## src/rtl/shader_pkg.sv

```systemverilog
`default_nettype none
// ============================================================================
// Package  : shader_pkg
// Brief    : Shared timing constants, axis timing struct and colour type for
//            the shader pixel scheduler.
// Revision : 1.0 - initial release
// ============================================================================
package shader_pkg;

    typedef struct packed {
        int unsigned res;
        int unsigned front;
        int unsigned sync;
        int unsigned back;
    } timing_params_t;

    localparam timing_params_t c_vga_h = '{res: 640, front: 16, sync: 96, back: 48};
    localparam timing_params_t c_vga_v = '{res: 480, front: 10, sync: 2, back: 33};

    localparam int unsigned c_color_bits = 6;
    typedef logic [c_color_bits-1:0] color_t;

    function automatic int unsigned axis_total(timing_params_t p);
        return p.res + p.front + p.sync + p.back;
    endfunction

endpackage
`default_nettype wire

```

## src/rtl/scheduler_timing.sv

```systemverilog
`default_nettype none
// ============================================================================
// Module   : scheduler_timing
// Brief    : One video axis counter with sync window, blank and wrap flags.
// Revision : 1.0 - initial release
// ============================================================================
module scheduler_timing
    import shader_pkg::*;
#(
    parameter timing_params_t AXIS     = c_vga_h,
    parameter int unsigned    CNT_BITS = $clog2(axis_total(c_vga_h))
) (
    input  logic                clk_i,
    input  logic                rst_ni,
    input  logic                en_i,
    output logic [CNT_BITS-1:0] count_o,
    output logic                sync_o,
    output logic                blank_o,
    output logic                wrap_o
);

    localparam int unsigned c_total      = axis_total(AXIS);
    localparam int unsigned c_sync_start = AXIS.res + AXIS.front;
    localparam int unsigned c_sync_end   = AXIS.res + AXIS.front + AXIS.sync;
    localparam logic [CNT_BITS-1:0] c_last = CNT_BITS'(c_total - 1);

    logic [CNT_BITS-1:0] r_count;
    logic                w_wrap;

    assign w_wrap = (r_count == c_last);

    always_ff @(posedge clk_i or negedge rst_ni) begin
        if (!rst_ni) begin
            r_count <= '0;
        end else if (en_i) begin
            r_count <= w_wrap ? '0 : r_count + CNT_BITS'(1);
        end
    end

    // Compare at 32 bits so a sync window ending exactly at the total cannot alias.
    assign count_o = r_count;
    assign wrap_o  = w_wrap;
    assign blank_o = 32'(r_count) >= AXIS.res;
    assign sync_o  = (32'(r_count) >= c_sync_start) && (32'(r_count) < c_sync_end);

endmodule
`default_nettype wire

```

## src/rtl/shader_pixel_scheduler.sv

```systemverilog
`default_nettype none
// ============================================================================
// Module   : shader_pixel_scheduler
// Brief    : Video timing, look-ahead shader scheduling, colour capture and
//            frame time counter for the tiny shader pipeline.
// Options  : SHADER_TIME_PINGPONG_EN - time_o runs as a triangle wave instead
//            of a sawtooth.
// Revision : 1.0 - initial release
// ============================================================================
module shader_pixel_scheduler
    import shader_pkg::*;
#(
    parameter int unsigned WIDTH      = c_vga_h.res,
    parameter int unsigned HEIGHT     = c_vga_v.res,
    parameter int unsigned HFRONT     = c_vga_h.front,
    parameter int unsigned HSYNC      = c_vga_h.sync,
    parameter int unsigned HBACK      = c_vga_h.back,
    parameter int unsigned VFRONT     = c_vga_v.front,
    parameter int unsigned VSYNC      = c_vga_v.sync,
    parameter int unsigned VBACK      = c_vga_v.back,
    parameter logic        SYNC_POL   = 1'b1,
    parameter int unsigned NUM_INSTR  = 10,
    parameter int unsigned Y_SCALE    = 10,
    parameter int unsigned COLOR_BITS = c_color_bits,
    parameter int unsigned TIME_BITS  = 9
) (
    input  logic                                  clk_i,
    input  logic                                  rst_ni,
    input  logic                                  memory_shift_i,
    input  logic [COLOR_BITS-1:0]                 rgb_i,
    output logic                                  execute_o,
    output logic                                  mem_shift_o,
    output logic [$clog2(WIDTH/NUM_INSTR)-1:0]    x_pos_o,
    output logic [$clog2(HEIGHT/Y_SCALE)-1:0]     y_pos_o,
    output logic [TIME_BITS-1:0]                  time_o,
    output logic [COLOR_BITS-1:0]                 rrggbb_o,
    output logic                                  hsync_o,
    output logic                                  vsync_o,
    output logic                                  next_line_o,
    output logic                                  next_frame_o
);

    localparam timing_params_t c_h_axis = '{res: WIDTH, front: HFRONT, sync: HSYNC, back: HBACK};
    localparam timing_params_t c_v_axis = '{res: HEIGHT, front: VFRONT, sync: VSYNC, back: VBACK};
    localparam int unsigned c_htotal  = axis_total(c_h_axis);
    localparam int unsigned c_vtotal  = axis_total(c_v_axis);
    localparam int unsigned c_h_bits  = $clog2(c_htotal);
    localparam int unsigned c_v_bits  = $clog2(c_vtotal);
    localparam int unsigned c_xblocks = WIDTH / NUM_INSTR;
    localparam int unsigned c_yblocks = HEIGHT / Y_SCALE;
    localparam int unsigned c_xw      = $clog2(c_xblocks);
    localparam int unsigned c_yw      = $clog2(c_yblocks);
    localparam int unsigned c_xsub_w  = (NUM_INSTR > 1) ? $clog2(NUM_INSTR) : 1;
    localparam int unsigned c_ysub_w  = (Y_SCALE > 1) ? $clog2(Y_SCALE) : 1;

    localparam logic [c_h_bits-1:0] c_ahead_start = c_h_bits'(c_htotal - NUM_INSTR);
    localparam logic [c_xsub_w-1:0] c_xsub_last   = c_xsub_w'(NUM_INSTR - 1);
    localparam logic [c_ysub_w-1:0] c_ysub_last   = c_ysub_w'(Y_SCALE - 1);
    localparam logic [c_xw-1:0]     c_xpos_last   = c_xw'(c_xblocks - 1);
    localparam logic [c_yw-1:0]     c_ypos_last   = c_yw'(c_yblocks - 1);
    localparam logic [TIME_BITS-1:0] c_time_max   = '1;

    logic [c_h_bits-1:0] w_h, w_shade_h;
    logic [c_v_bits-1:0] w_v, w_shade_v;
    logic w_h_sync, w_h_blank, w_h_wrap, w_v_sync, w_v_blank, w_v_wrap;
    logic w_ahead_wrap, w_execute, w_advance, w_slot_end, w_row_end, w_frame_end;

    logic [c_xsub_w-1:0]   r_x_sub;
    logic [c_ysub_w-1:0]   r_y_sub;
    logic [c_xw-1:0]       r_x_pos;
    logic [c_yw-1:0]       r_y_pos;
    logic                  r_run, r_capture, r_hsync, r_vsync, r_next_line, r_next_frame;
    logic [COLOR_BITS-1:0] r_rgb;
    logic [TIME_BITS-1:0]  r_time;

    scheduler_timing #(.AXIS(c_h_axis), .CNT_BITS(c_h_bits)) u_h_timing (
        .clk_i  (clk_i),
        .rst_ni (rst_ni),
        .en_i   (1'b1),
        .count_o(w_h),
        .sync_o (w_h_sync),
        .blank_o(w_h_blank),
        .wrap_o (w_h_wrap)
    );

    scheduler_timing #(.AXIS(c_v_axis), .CNT_BITS(c_v_bits)) u_v_timing (
        .clk_i  (clk_i),
        .rst_ni (rst_ni),
        .en_i   (w_h_wrap),
        .count_o(w_v),
        .sync_o (w_v_sync),
        .blank_o(w_v_blank),
        .wrap_o (w_v_wrap)
    );

    // Shading runs NUM_INSTR clocks ahead; r_run keeps a line cut short by reset from being shaded.
    assign w_ahead_wrap = (w_h >= c_ahead_start);
    assign w_shade_h    = w_ahead_wrap ? (w_h - c_ahead_start) : (w_h + c_h_bits'(NUM_INSTR));
    assign w_shade_v    = !w_ahead_wrap ? w_v : (w_v_wrap ? '0 : w_v + c_v_bits'(1));
    assign w_execute    = (32'(w_shade_h) < WIDTH) && (32'(w_shade_v) < HEIGHT)
                          && (r_run || w_ahead_wrap);

    assign w_advance   = w_execute || (r_x_sub != '0);
    assign w_slot_end  = w_advance && (r_x_sub == c_xsub_last);
    assign w_row_end   = w_slot_end && (r_x_pos == c_xpos_last);
    assign w_frame_end = w_h_wrap && w_v_wrap;

    always_ff @(posedge clk_i or negedge rst_ni) begin
        if (!rst_ni) begin
            r_run   <= 1'b0;
            r_x_sub <= '0;
            r_x_pos <= '0;
            r_y_sub <= '0;
            r_y_pos <= '0;
        end else begin
            if (w_h_wrap) r_run <= 1'b1;
            if (w_advance) r_x_sub <= w_slot_end ? '0 : r_x_sub + c_xsub_w'(1);
            if (w_slot_end) r_x_pos <= w_row_end ? '0 : r_x_pos + c_xw'(1);
            if (w_frame_end) begin
                r_y_sub <= '0;
                r_y_pos <= '0;
            end else if (w_row_end) begin
                if (r_y_sub == c_ysub_last) begin
                    r_y_sub <= '0;
                    r_y_pos <= (r_y_pos == c_ypos_last) ? '0 : r_y_pos + c_yw'(1);
                end else begin
                    r_y_sub <= r_y_sub + c_ysub_w'(1);
                end
            end
        end
    end

    // Colour is gated with the current blank so it lines up with the one-cycle-late syncs.
    always_ff @(posedge clk_i or negedge rst_ni) begin
        if (!rst_ni) begin
            r_capture    <= 1'b0;
            r_hsync      <= ~SYNC_POL;
            r_vsync      <= ~SYNC_POL;
            r_next_line  <= 1'b0;
            r_next_frame <= 1'b0;
            r_rgb        <= '0;
        end else begin
            r_capture    <= (r_x_sub == c_xsub_last);
            r_hsync      <= w_h_sync ? SYNC_POL : ~SYNC_POL;
            r_vsync      <= w_v_sync ? SYNC_POL : ~SYNC_POL;
            r_next_line  <= w_h_wrap;
            r_next_frame <= w_frame_end;
            if (w_h_blank || w_v_blank) r_rgb <= '0;
            else if (r_capture)         r_rgb <= rgb_i;
        end
    end

`ifdef SHADER_TIME_PINGPONG_EN
    logic r_time_up;

    always_ff @(posedge clk_i or negedge rst_ni) begin
        if (!rst_ni) begin
            r_time    <= '0;
            r_time_up <= 1'b1;
        end else if (r_next_frame) begin
            if (r_time_up) begin
                r_time <= r_time + TIME_BITS'(1);
                if (r_time == c_time_max - TIME_BITS'(1)) r_time_up <= 1'b0;
            end else begin
                r_time <= r_time - TIME_BITS'(1);
                if (r_time == TIME_BITS'(1)) r_time_up <= 1'b1;
            end
        end
    end
`else
    always_ff @(posedge clk_i or negedge rst_ni) begin
        if (!rst_ni) begin
            r_time <= '0;
        end else if (r_next_frame) begin
            r_time <= r_time + TIME_BITS'(1);
        end
    end
`endif

    assign execute_o    = w_execute;
    assign mem_shift_o  = w_advance || memory_shift_i;
    assign x_pos_o      = r_x_pos;
    assign y_pos_o      = r_y_pos;
    assign time_o       = r_time;
    assign rrggbb_o     = r_rgb;
    assign hsync_o      = r_hsync;
    assign vsync_o      = r_vsync;
    assign next_line_o  = r_next_line;
    assign next_frame_o = r_next_frame;

endmodule
`default_nettype wire

```

## config.mk

```make
export PLATFORM = asap7
export DESIGN_NAME = shader_pixel_scheduler
export DESIGN_NICKNAME = d
export VERILOG_FILES = /design/src/rtl/shader_pkg.sv /design/src/rtl/scheduler_timing.sv /design/src/rtl/shader_pixel_scheduler.sv
export SDC_FILE = /design/constraint.sdc
export NUM_CORES = 1
export LEC_CHECK = 0
export ABC_AREA = 1
export BUFFER_PORTS_ARGS = -buffer_cell BUFx2_ASAP7_75t_R
export CAP_MARGIN = 20
export CORE_ASPECT_RATIO = 1.1
export CORE_MARGIN = 1.5
export CORE_UTILIZATION = 61
export CORNER = WC
export CTS_BUF_LIST = BUFx2_ASAP7_75t_R
export DETAILED_ROUTE_END_ITERATION = 6
export GPL_TIMING_DRIVEN = 0
export PLACE_DENSITY = 0.84
export SLEW_MARGIN = 20
export SYNTH_ARGS = -nofsm -noshare
export SYNTH_HDL_FRONTEND = slang
export SYNTH_SLANG_ARGS = --single-unit
```

## constraint.sdc

```tcl
# times in ps, capacitances in fF
create_clock -name clk_i -period 490 [get_ports clk_i]
set_input_delay 73.5 -clock clk_i [delete_from_list [all_inputs] [get_ports clk_i]]
set_output_delay 73.5 -clock clk_i [all_outputs]
set_load 0.5 [all_outputs]
```

; ---- After elaboration in Yosys (flattened, before gate mapping)
; Cells that the tools add are included.
[totals]
ff_bits = 61
inputBits = 9
output_inout_bits = 33
elab_cells = 71
[op_classes]
n_addsub = 9
magnitude_cmp = 9
n_eq_ne = 6
mux = 17
reduce_logical = 16
[op_table]
columns = op, count
row1 = $mux W6, 7
row2 = $mux W10, 4
row3 = $ge A10 B10 Y1 const B, 3
row4 = $add A10 B1 Y10 const B, 2
row5 = $eq A10 B10 Y1 const B, 2
row6 = $ge A10 B9 Y1 const B, 2
row7 = $lt A10 B10 Y1 const B, 2
row8 = $lt A10 B9 Y1 const B, 2
row9 = $mux W4, 4
row10 = $add A6 B1 Y6 const B, 2
row11 = $eq A6 B6 Y1 const B, 2
row12 = $add A10 B4 Y10 const B, 1
row13 = $sub A10 B10 Y10 const B, 1
row14 = $add A9 B1 Y9 const B, 1
row15 = $add A4 B1 Y4 const B, 2
row16 = $eq A4 B4 Y1 const B, 2
row17 = $logic_and A1 B1 Y1, 7
row18 = $reduce_bool A2 Y1, 3
row19 = $logic_or A1 B1 Y1, 4
row20 = $reduce_bool A4 Y1, 1
row21 = $mux W1, 2
row22 = $reduce_and A2 Y1, 1

; ---- Logic depth before layout (Yosys ltp)
; Gate-level depths: netlist (run 1).
[logic_depth]
ltp_word = 11
depth_mapped = 10
mapped_depth_nobuf = 9

; ---- Hierarchy
; From an unflattened synthesis (run 1), not the netlist that was laid out.
[hier_totals]
cells_unflattened = 370
area_unflattened_um2 = 52.867
[by_module_without_submodules]
columns = mod, instances, cells_per_inst, area_each_um2, seq_area_each_um2
row1 = shader_pixel_scheduler, 1, 235, 33.228, 15.542
row2 = scheduler_timing at u_h_timing, 1, 68, 9.987, 3.791
row3 = scheduler_timing at u_v_timing, 1, 67, 9.652, 3.791

; ---- Worst setup path before layout (run 1)
; Ideal clock, no wire load.
[synth_path]
kind = register to output
from = register u_h_timing.r_count[9] (netlist: u_h_timing.count_o[9])
to = output port execute_o
t_arrival_ps = 383.9
t_required_ps = 416.5
path_slack_ps = 32.6
stages_incl_launch_ff = 10
n_path_buf = 0
path_cell_list = DFFASRHQNx1 -> NOR2x1 -> INVx1 -> AOI21x1 -> NOR2x1 -> NAND2x1 -> OAI21x1 -> NAND2x1 -> NAND2x1 -> INVx1
[synth_via]
elab_chain_len = 5
word_cells_on_any_way = 10
[synth_lines]
columns = item, line_no
row1 = from (decl), scheduler_timing.sv:27  ; logic [CNT_BITS-1:0] r_count;
row2 = from (signal assigned), scheduler_timing.sv:36  ; r_count <= w_wrap ? '0 : r_count + CNT_BITS'(1);
row3 = $add A10 B4 Y10 (tied with other cells), shader_pixel_scheduler.sv:98  ; assign w_shade_h = w_ahead_wrap ? (w_h - c_ahead_start) : (w_h + c_h_bits'(NUM_INSTR));
row4 = "$mux W10, on equally long branches", "shader_pixel_scheduler.sv:98, shader_pixel_scheduler.sv:99"
row5 = $lt A10 B10 Y1 or $lt A10 B9 Y1 (tied branches), shader_pixel_scheduler.sv:100  ; assign w_execute = (32'(w_shade_h) < WIDTH) && (32'(w_shade_v) < HEIGHT)
row6 = $logic_and A1 B1 Y1, shader_pixel_scheduler.sv:100
row7 = $logic_and A1 B1 Y1 *, shader_pixel_scheduler.sv:101  ; && (r_run || w_ahead_wrap);
row8 = to (decl), shader_pixel_scheduler.sv:31  ; output logic execute_o,
; Every way passes the cells marked *; elsewhere a longest branch is shown, timed or not.

; ---- Worst setup path in the final report (run 1)
[layout_path]
from = register u_v_timing.r_count[0] (netlist: u_v_timing.count_o[0])
to = output port execute_o
[layout_via]
elab_chain_len = 6
word_cells_on_any_way = 7
[layout_lines]
columns = item, line_no
row1 = from (decl), scheduler_timing.sv:27
row2 = from (signal assigned), scheduler_timing.sv:36
row3 = $add A10 B1 Y10 or $eq A10 B10 Y1 (tied branches), "shader_pixel_scheduler.sv:99, scheduler_timing.sv:30"
row4 = $mux W10, shader_pixel_scheduler.sv:99  ; assign w_shade_v = !w_ahead_wrap ? w_v : (w_v_wrap ? '0 : w_v + c_v_bits'(1));
row5 = $mux W10 *, shader_pixel_scheduler.sv:99
row6 = $lt A10 B9 Y1 *, shader_pixel_scheduler.sv:100
row7 = $logic_and A1 B1 Y1 *, shader_pixel_scheduler.sv:100
row8 = $logic_and A1 B1 Y1 *, shader_pixel_scheduler.sv:101
; Marked as above.

==> impl_summary.log, run 1 <==
INFO  metric clkLatencyLatePin = 96 ps
INFO  metric max_slew.worst_pin.slew = ~110 ps
INFO  metric slew_violations = 0
INFO  metric layout.cells.most_common_list = 75 x BUFx2_ASAP7_75t_R, 71 x INVx1_ASAP7_75t_R, 61 x DFFASRHQNx1_ASAP7_75t_R, 61 x TIEHIx1_ASAP7_75t_R, 32 x NAND2x1_ASAP7_75t_R
INFO  metric route.detailed.wl_per_inst = ~1.4 µm
INFO  metric postLayoutCellArea = roughly 64 µm²
INFO  metric mean_syn_cell_area = 0.1395 µm²
INFO  metric worstPathCellList = NOR2x1 -> INVx2 -> NOR3x1 -> BUFx3 -> AOI21x1 -> NAND2x1 -> OAI21x1 -> AOI21x1 -> NAND2x1 -> INVx1 -> BUFx3
INFO  metric hold_violations = 0
INFO  metric max_cap_violations = 0
INFO  metric arrival = just over 500 ps
INFO  metric grt_remaining_overflow = 0
INFO  metric tritoncts_num_sinks = between 60 and 70
INFO  metric syn2layout_area_growth = 24.08%
INFO  metric synthCells = 369
INFO  metric postLayoutSetupSlackWorst = -87.60 ps
INFO  metric total_of_flip_flops_plus_latches_after_synthesis = 61
INFO  metric critical_path_start_type = register
INFO  metric power.ir.vdd_worst = 980.8 µV
INFO  metric synth_simple_gate_area_frac = 0.2499
INFO  metric avgViaCountPerCell = approximately 5.8
INFO  metric die_boundary_width = around 12 µm
INFO  metric period_minus_ws_final = slightly below 600 ps
INFO  metric m2Wirelength = 286 µm
INFO  metric total_leakage_power = between 800 and 900 nW
INFO  metric dp.cells = roughly 540
INFO  metric routed.top_layer = M5
INFO  metric cp-end-kind = primary output
INFO  metric detail_route.drc_violations = 0
INFO  metric via_count = 3,440
INFO  metric final_antenna_net_count = 0
INFO  metric critical_path.max_stage_delay = 124 ps
INFO  metric postRouteWirelength = between 800 and 900 µm
INFO  metric power.density_cell_area = around 2100 nW/µm²
INFO  metric fmaxAchievable = about 1700 MHz
INFO  metric violations = setup timing
INFO  metric critPathBufInv = 4
INFO  metric cts_tree = built
INFO  metric std_cell_rows = 35
INFO  metric worst_slew_margin_rel = 0.6547
INFO  metric design_power_total = approximately 140 µW
INFO  metric dominant_combinational_cell_family_by_area_after_synthesis = simple AND/OR/NAND/NOR gates
INFO  metric layout.nets = 526
INFO  metric criticalPathCategory = reg2out
INFO  metric clockRootBuffer = BUFx2_ASAP7_75t_R
INFO  metric first_iter_violations = 64
INFO  metric synth.distinct_cells = 30
INFO  metric synth-seq-area-share = 0.4493
INFO  metric place_area = a little under 60 µm²
INFO  metric die_outline_area = around 150 µm²
INFO  metric grt_first_pass_wirelength = 1431 µm
INFO  metric final_common_cell = BUFx2_ASAP7_75t_R
INFO  metric outcome = finished with violations
INFO  metric core_outline_area = roughly 82 µm²
INFO  metric hpwl = around 630 µm
INFO  metric critical_path.top_delay_family = flip-flops
INFO  metric instances_no_fill = around 590
INFO  metric place.gp.congestion = between 0.5 and 0.6
INFO  metric finalCritPeriodShare = 1.179
INFO  metric fraction_of_final_layout_cells_sized_beyond_drive_strength_1 = 0.3410
INFO  metric number_of_buffers_created_by_cts = 9
INFO  metric grt.total_usage = 0.07241
INFO  metric cts.htree.levels = 3
INFO  metric critPathMaxFanout = 4
INFO  metric ys_top_cells_by_area = DFFASRHQNx1_ASAP7_75t_R 45%, XOR2x2_ASAP7_75t_R 9.0%, INVx1_ASAP7_75t_R 6.6%
INFO  metric setup_violations = 2
INFO  metric post_synth_instance_area = just over 50 µm²
INFO  metric cts_buffer_depth = 2
INFO  metric yosys.area_share.adder = 0
INFO  metric synthXorXnorAreaFrac = 0.09972
INFO  metric yosys_warnings = 1
INFO  metric die_h = between 10 and 15 µm
INFO  metric rsz0062_at_grt = true
INFO  metric detail_route.first_pass.iterations = 3
INFO  metric initial_utilization = 0.6264
INFO  metric cp.required = 417 ps
INFO  metric clkSlewWorstSetupHoldPaths = roughly 54 ps
INFO  metric route.m4.wl = about 60 µm
INFO  metric synth_compound_area_frac = 0.1144
INFO  metric first_global_vias = 3,353
INFO  metric i_o_pin_count = 42
INFO  metric placement.io_buffers = 41
INFO  metric yosys.area.top_type_share = 0.4493
INFO  metric grt_start_max_net_pins = 25
INFO  metric min-delay-path-class = in2reg
INFO  metric crit_slowest_cell = DFFASRHQNx1_ASAP7_75t_R
INFO  metric synth.largest_area_cell = DFFASRHQNx1_ASAP7_75t_R
INFO  metric finalClockSkew = 10.41 ps
INFO  metric antennaDiodeCount = 0
INFO  metric total_length_of_routed_m3_wires = around 470 µm
## layer usage
metal / vias to the layer above / track usage
M1: 1356 / -
M2: 1865 / 0.1433
M3: 175 / 0.1619
M4: 44 / 0.01712
M7: - / 0
M6: 0 / 0
M5: 0 / 0.02821
## synthesized netlist by cell type
cell type / count
XOR2x2_ASAP7_75t_R: 29
INVx2_ASAP7_75t_R: 3
BUFx5_ASAP7_75t_R: 2
AND2x4_ASAP7_75t_R: 1
AND2x2_ASAP7_75t_R: 15
AO21x1_ASAP7_75t_R: 14
OR2x2_ASAP7_75t_R: 1
NOR2x2_ASAP7_75t_R: 2
DFFASRHQNx1_ASAP7_75t_R: 61
TIEHIx1_ASAP7_75t_R: 1
AND3x2_ASAP7_75t_R: 1
OR3x1_ASAP7_75t_R: 13
NOR2x1_ASAP7_75t_R: 32
BUFx3_ASAP7_75t_R: 3
AOI21x1_ASAP7_75t_R: 9
NAND3x1_ASAP7_75t_R: 3
AND3x1_ASAP7_75t_R: 18
OR4x1_ASAP7_75t_R: 2
INVx1_ASAP7_75t_R: 78
AOI211x1_ASAP7_75t_R: 1
NAND3x2_ASAP7_75t_R: 1
BUFx12f_ASAP7_75t_R: 1
OA21x2_ASAP7_75t_R: 4
NAND2x1_ASAP7_75t_R: 32
OAI21x1_ASAP7_75t_R: 26
NOR3x1_ASAP7_75t_R: 1
BUFx2_ASAP7_75t_R: 1
XNOR2x2_ASAP7_75t_R: 3
AND4x1_ASAP7_75t_R: 3
NAND2x2_ASAP7_75t_R: 8
## worst min-delay path, stage by stage
cell	delay (ps)
BUFx2_ASAP7_75t_R	23
INVx1_ASAP7_75t_R	10
OR3x1_ASAP7_75t_R	22
OAI21x1_ASAP7_75t_R	11
## sequential cells by signal, indices dropped and copies added (netlist names)
| name | cells |
|---|---|
| x_pos_o | 6 |
| rrggbb_o | 6 |
| u_v_timing.count_o | 10 |
| time_o | 9 |
| hsync_o | 1 |
| r_capture | 1 |
| next_line_o | 1 |
| r_y_sub | 4 |
| r_run | 1 |
| next_frame_o | 1 |
| vsync_o | 1 |
| y_pos_o | 6 |
| u_h_timing.count_o | 10 |
| r_x_sub | 4 |
## cell families (layout without fill, tap and decap cells)
kind of cell,count (synthesis),in the layout
AO/OA/AOI/OAI,54,54
XOR/XNOR,32,32
buffers and inverters,88,181
flip-flops,61,61
other,1,61
AND/OR/NAND/NOR,133,133
## what timing repair did
action	in CTS	in global routing
hold buffers	2	0
endpoints found under the hold margin	14	0
resized for setup	17	3
setup buffers	23	8
endpoints found under the setup margin	6	10
gates cloned	1	0
pin swaps	13	6
## stage by stage
step           setup slack [ps]  utilization  hold WS [ps]  TNS, ps
3_5_place_dp             -29.58       0.7262         82.42   -57.38
4_1_cts                  -83.22       0.7693         9.254   -164.8
6_report                 -87.60       0.7773         11.09   -173.8
2_1_floorplan             32.55            -         45.25        0
3_3_place_gp             -25.50       0.7196         81.44   -49.99
5_1_grt                  -109.6       0.7773         4.503   -262.5
## layout make-up
| class | instances | area (µm²) |
|---|---|---|
| Clock inverter | 7 | 0.4957 |
| Timing Repair Buffer | 77 | 6.138 |
| Inverter | 81 | 3.689 |
| Multi-Input combinational cell | 219 | 24.09 |
| Tap cell | 70 | 2.041 |
| Buffer | 7 | 0.9623 |
| Tie cell | 61 | 2.668 |
| Clock buffer | 9 | 0.6561 |
| Fill cell | 400 | 18.30 |
| Sequential cell | 61 | 23.12 |
## path summary, 6_finish.rpt
kind                                       start                     to  slack (ps)  cells after the start
hold reg to reg                      rrggbb_o[0]            rrggbb_o[0]          81                      1
max in group asynchronous                 rst_ni  u_h_timing.count_o[0]         412                      3
hold / removal                          rgb_i[4]            rrggbb_o[4]          11                      4
setup reg to reg           u_h_timing.count_o[1]             y_pos_o[1]           9                     11
setup / recovery           u_v_timing.count_o[0]              execute_o         -88                     11
min in group asynchronous                 rst_ni            rrggbb_o[0]          13                      3
## power by group
group / total (mW) / internal (mW) / switching (mW)
Sequential: 0.0672 / 0.0671 / 0
Combinational: 0.00811 / 0.00197 / 0.00546
Clock: 0.0617 / 0.0186 / 0.0431
(Power assumes the default switching activity.)
==> run 2: changes to the inputs <==
--- a/config.mk
+++ b/config.mk
@@ -16,6 +16,7 @@
 export DETAILED_ROUTE_END_ITERATION = 6
 export GPL_TIMING_DRIVEN = 0
 export PLACE_DENSITY = 0.84
+export REMOVE_ABC_BUFFERS = 1
 export SLEW_MARGIN = 20
 export SYNTH_ARGS = -nofsm -noshare
 export SYNTH_HDL_FRONTEND = slang
==> impl_summary.log, run 2 (same netlist as run 1, synthesis figures left out) <==
INFO  metric postLayoutSetupSlackWorst = -87.61 ps
INFO  metric crit_slowest_cell = DFFASRHQNx1_ASAP7_75t_R
INFO  metric critPathMaxFanout = 4
INFO  metric worst_path_most_repeated_cell = NAND2x1_ASAP7_75t_R
INFO  metric min-delay-path-class = in2reg
INFO  metric die_outline_area = about 150 µm²
INFO  metric clockRootBuffer = BUFx2_ASAP7_75t_R
INFO  metric clkSlewWorstSetupHoldPaths = between 50 and 60 ps
INFO  metric place.gp.congestion = 0.5337
INFO  metric std_cell_rows = 35
INFO  metric fraction_of_final_layout_cells_sized_beyond_drive_strength_1 = 0.3275
INFO  metric critical_path.top_delay_family = simple AND/OR/NAND/NOR gates
INFO  metric arrival = around 500 ps
INFO  metric antennaDiodeCount = 0
INFO  metric first_iter_violations = 32
INFO  metric cp.required = approximately 420 ps
INFO  metric final_common_cell = INVx1_ASAP7_75t_R
INFO  metric final-seq-area = approximately 23 µm²
INFO  metric critPathBufInv = 3
INFO  metric die_h = 12.63 µm
INFO  metric setup_violations = 2
INFO  metric number_of_buffers_created_by_cts = 9
INFO  metric finalClockSkew = 10.20 ps
INFO  metric grt_first_pass_wirelength = ~1400 µm
INFO  metric tritoncts_num_sinks = about 60
INFO  metric first_global_vias = about 3.3k
INFO  metric worstPathCellList = BUFx3 -> NOR2x1 -> AND2x2 -> AND3x2 -> NOR2x1 -> NAND2x1 -> OAI21x1 -> NAND2x1 -> NAND2x1 -> INVx1 -> BUFx3
INFO  metric cts_tree = built
INFO  metric criticalPathCategory = reg2out
INFO  metric cts_buffer_depth = 2
INFO  metric initial_utilization = 0.6264
INFO  metric hpwl = approximately 640 µm
INFO  metric cts.htree.levels = 3
INFO  metric critical_path_start_type = register
INFO  metric multi_input_area = roughly 24 µm²
INFO  metric layout.nets = about 520
INFO  metric detail_route.first_pass.iterations = 4
INFO  metric syn2layout_area_growth = 22.52%
INFO  metric grt_start_max_net_pins = 25
INFO  metric fmaxAchievable = around 1700 MHz
INFO  metric rsz0062_at_grt = true
INFO  metric core_outline_area = between 80 and 90 µm²
INFO  metric max_slew.worst_pin.slew = 109.3 ps
INFO  metric violations = setup timing
INFO  metric postRouteWirelength = between 800 and 900 µm
INFO  metric worst_slew_margin_rel = 0.6585
INFO  metric critical_path.max_stage_delay = around 110 ps
INFO  metric hold_violations = 0
INFO  metric clkLatencyLatePin = approximately 95 ps
INFO  metric layout.cells.most_common_list = 73 x INVx1_ASAP7_75t_R, 71 x BUFx2_ASAP7_75t_R, 61 x DFFASRHQNx1_ASAP7_75t_R, 61 x TIEHIx1_ASAP7_75t_R, 31 x NOR2x1_ASAP7_75t_R
INFO  metric max_cap_violations = 0
INFO  metric grt.total_usage = 0.07204
INFO  metric final_antenna_net_count = 0
INFO  metric avgViaCountPerCell = between 5 and 6
INFO  metric grt_remaining_overflow = 0
INFO  metric n_fill_cell = 398
INFO  metric outcome = finished with violations
INFO  metric die_boundary_width = around 12 µm
INFO  metric finalCritPeriodShare = 1.179
INFO  metric route.detailed.wl_per_inst = about 1.5 µm
INFO  metric total_leakage_power = slightly below 800 nW
INFO  metric postLayoutCoreUtil = 0.7675
INFO  metric i_o_pin_count = 42
INFO  metric placement.io_buffers = slightly above 40
INFO  metric detail_route.drc_violations = 0
INFO  metric power.density_cell_area = ~2100 nW/µm²
INFO  metric power.ir.vdd_worst = 827.0 µV
INFO  metric cp-end-kind = primary output
INFO  metric slew_violations = 0
INFO  metric period_minus_ws_final = about 580 ps
INFO  metric via_count = about 3.4k
INFO  metric design_power_total = roughly 130 µW
[run 2: cell count changes in the layout (fill, tap and decap cells not counted), sizes merged]
cell  before  now
BUF       93   85
INV       88   87
[run 2: final cells by class]
cell class | instances | share of cell area
inverter | 81 | 0.05803
clock buffer | 9 | 0.01040
tie | 61 | 0.04231
clock inverter | 6 | 0.006243
sequential | 61 | 0.3667
tap | 70 | 0.03237
multi-input combinational | 219 | 0.3834
timing repair buffer | 76 | 0.1006
[run 2: path summary, 6_finish.rpt]
path                                               to  slack (ps)             startpoint  depth (start not counted)
worst max register to register             y_pos_o[3]          15  u_h_timing.count_o[1]                         11
worst max-delay path                        execute_o         -88  u_h_timing.count_o[7]                         11
worst min-delay path                      rrggbb_o[2]          14               rgb_i[2]                          4
max in group asynchronous       u_v_timing.count_o[8]         372                 rst_ni                          4
min in group asynchronous                   time_o[8]          25                 rst_ni                          3
worst min register to register            rrggbb_o[4]          81            rrggbb_o[4]                          1
[run 2: where the power goes]
part           internal [mW]  switching, mW
combinational        0.00200        0.00548
sequential            0.0671              0
clock                 0.0176         0.0412
total                 0.0867         0.0467
[run 2: repair_timing]
| item | 4_1_cts | 5_1_grt |
|---|---|---|
| hold buffers | 1 | 1 |
| endpoints found under the setup margin | 13 | 14 |
| gates resized for setup | 9 | 11 |
| setup buffers | 18 | 12 |
| pin swaps | 2 | 6 |
| endpoints found under the hold margin | 15 | 11 |
| cloned | 0 | 1 |
[run 2: worst reg2reg max path, stage delays in order (launching register included)]
cell	delay, ps
DFFASRHQNx1_ASAP7_75t_R	116
BUFx3_ASAP7_75t_R	45
NOR2x2_ASAP7_75t_R	19
AND2x4_ASAP7_75t_R	36
NAND2x2_ASAP7_75t_R	18
NOR2x2_ASAP7_75t_R	29
AND3x4_ASAP7_75t_R	51
NAND2x2_ASAP7_75t_R	27
OAI21x1_ASAP7_75t_R	27
BUFx6f_ASAP7_75t_R	48
NAND2x2_ASAP7_75t_R	18
OAI21x1_ASAP7_75t_R	12
[run 2: per-stage QoR]
step                      instance area [µm²]  instances  setup WS [ps]  setup TNS, ps  hold WS, ps
after CTS                               61.54        569         -85.41         -447.8        1.231
after global placement                  58.29        533         -64.55         -418.7        81.01
after global routing                    63.06        583         -113.5         -237.0        7.809
final                                   63.06        583         -87.61         -173.4        14.07
after detailed placement                58.84        535         -74.80         -516.2        81.58
after floorplan                         53.26        422         -18.90         -75.50        45.25
[run 2: metal layers]
metal	GRT usage	wire length [µm]	vias up
M1	-	-	1340
M2	0.1439	288	1828
M3	0.1595	463	163
M4	0.01630	58	37
M5	0.02957	37	0
M6	0	0	0
M7	0	0	-
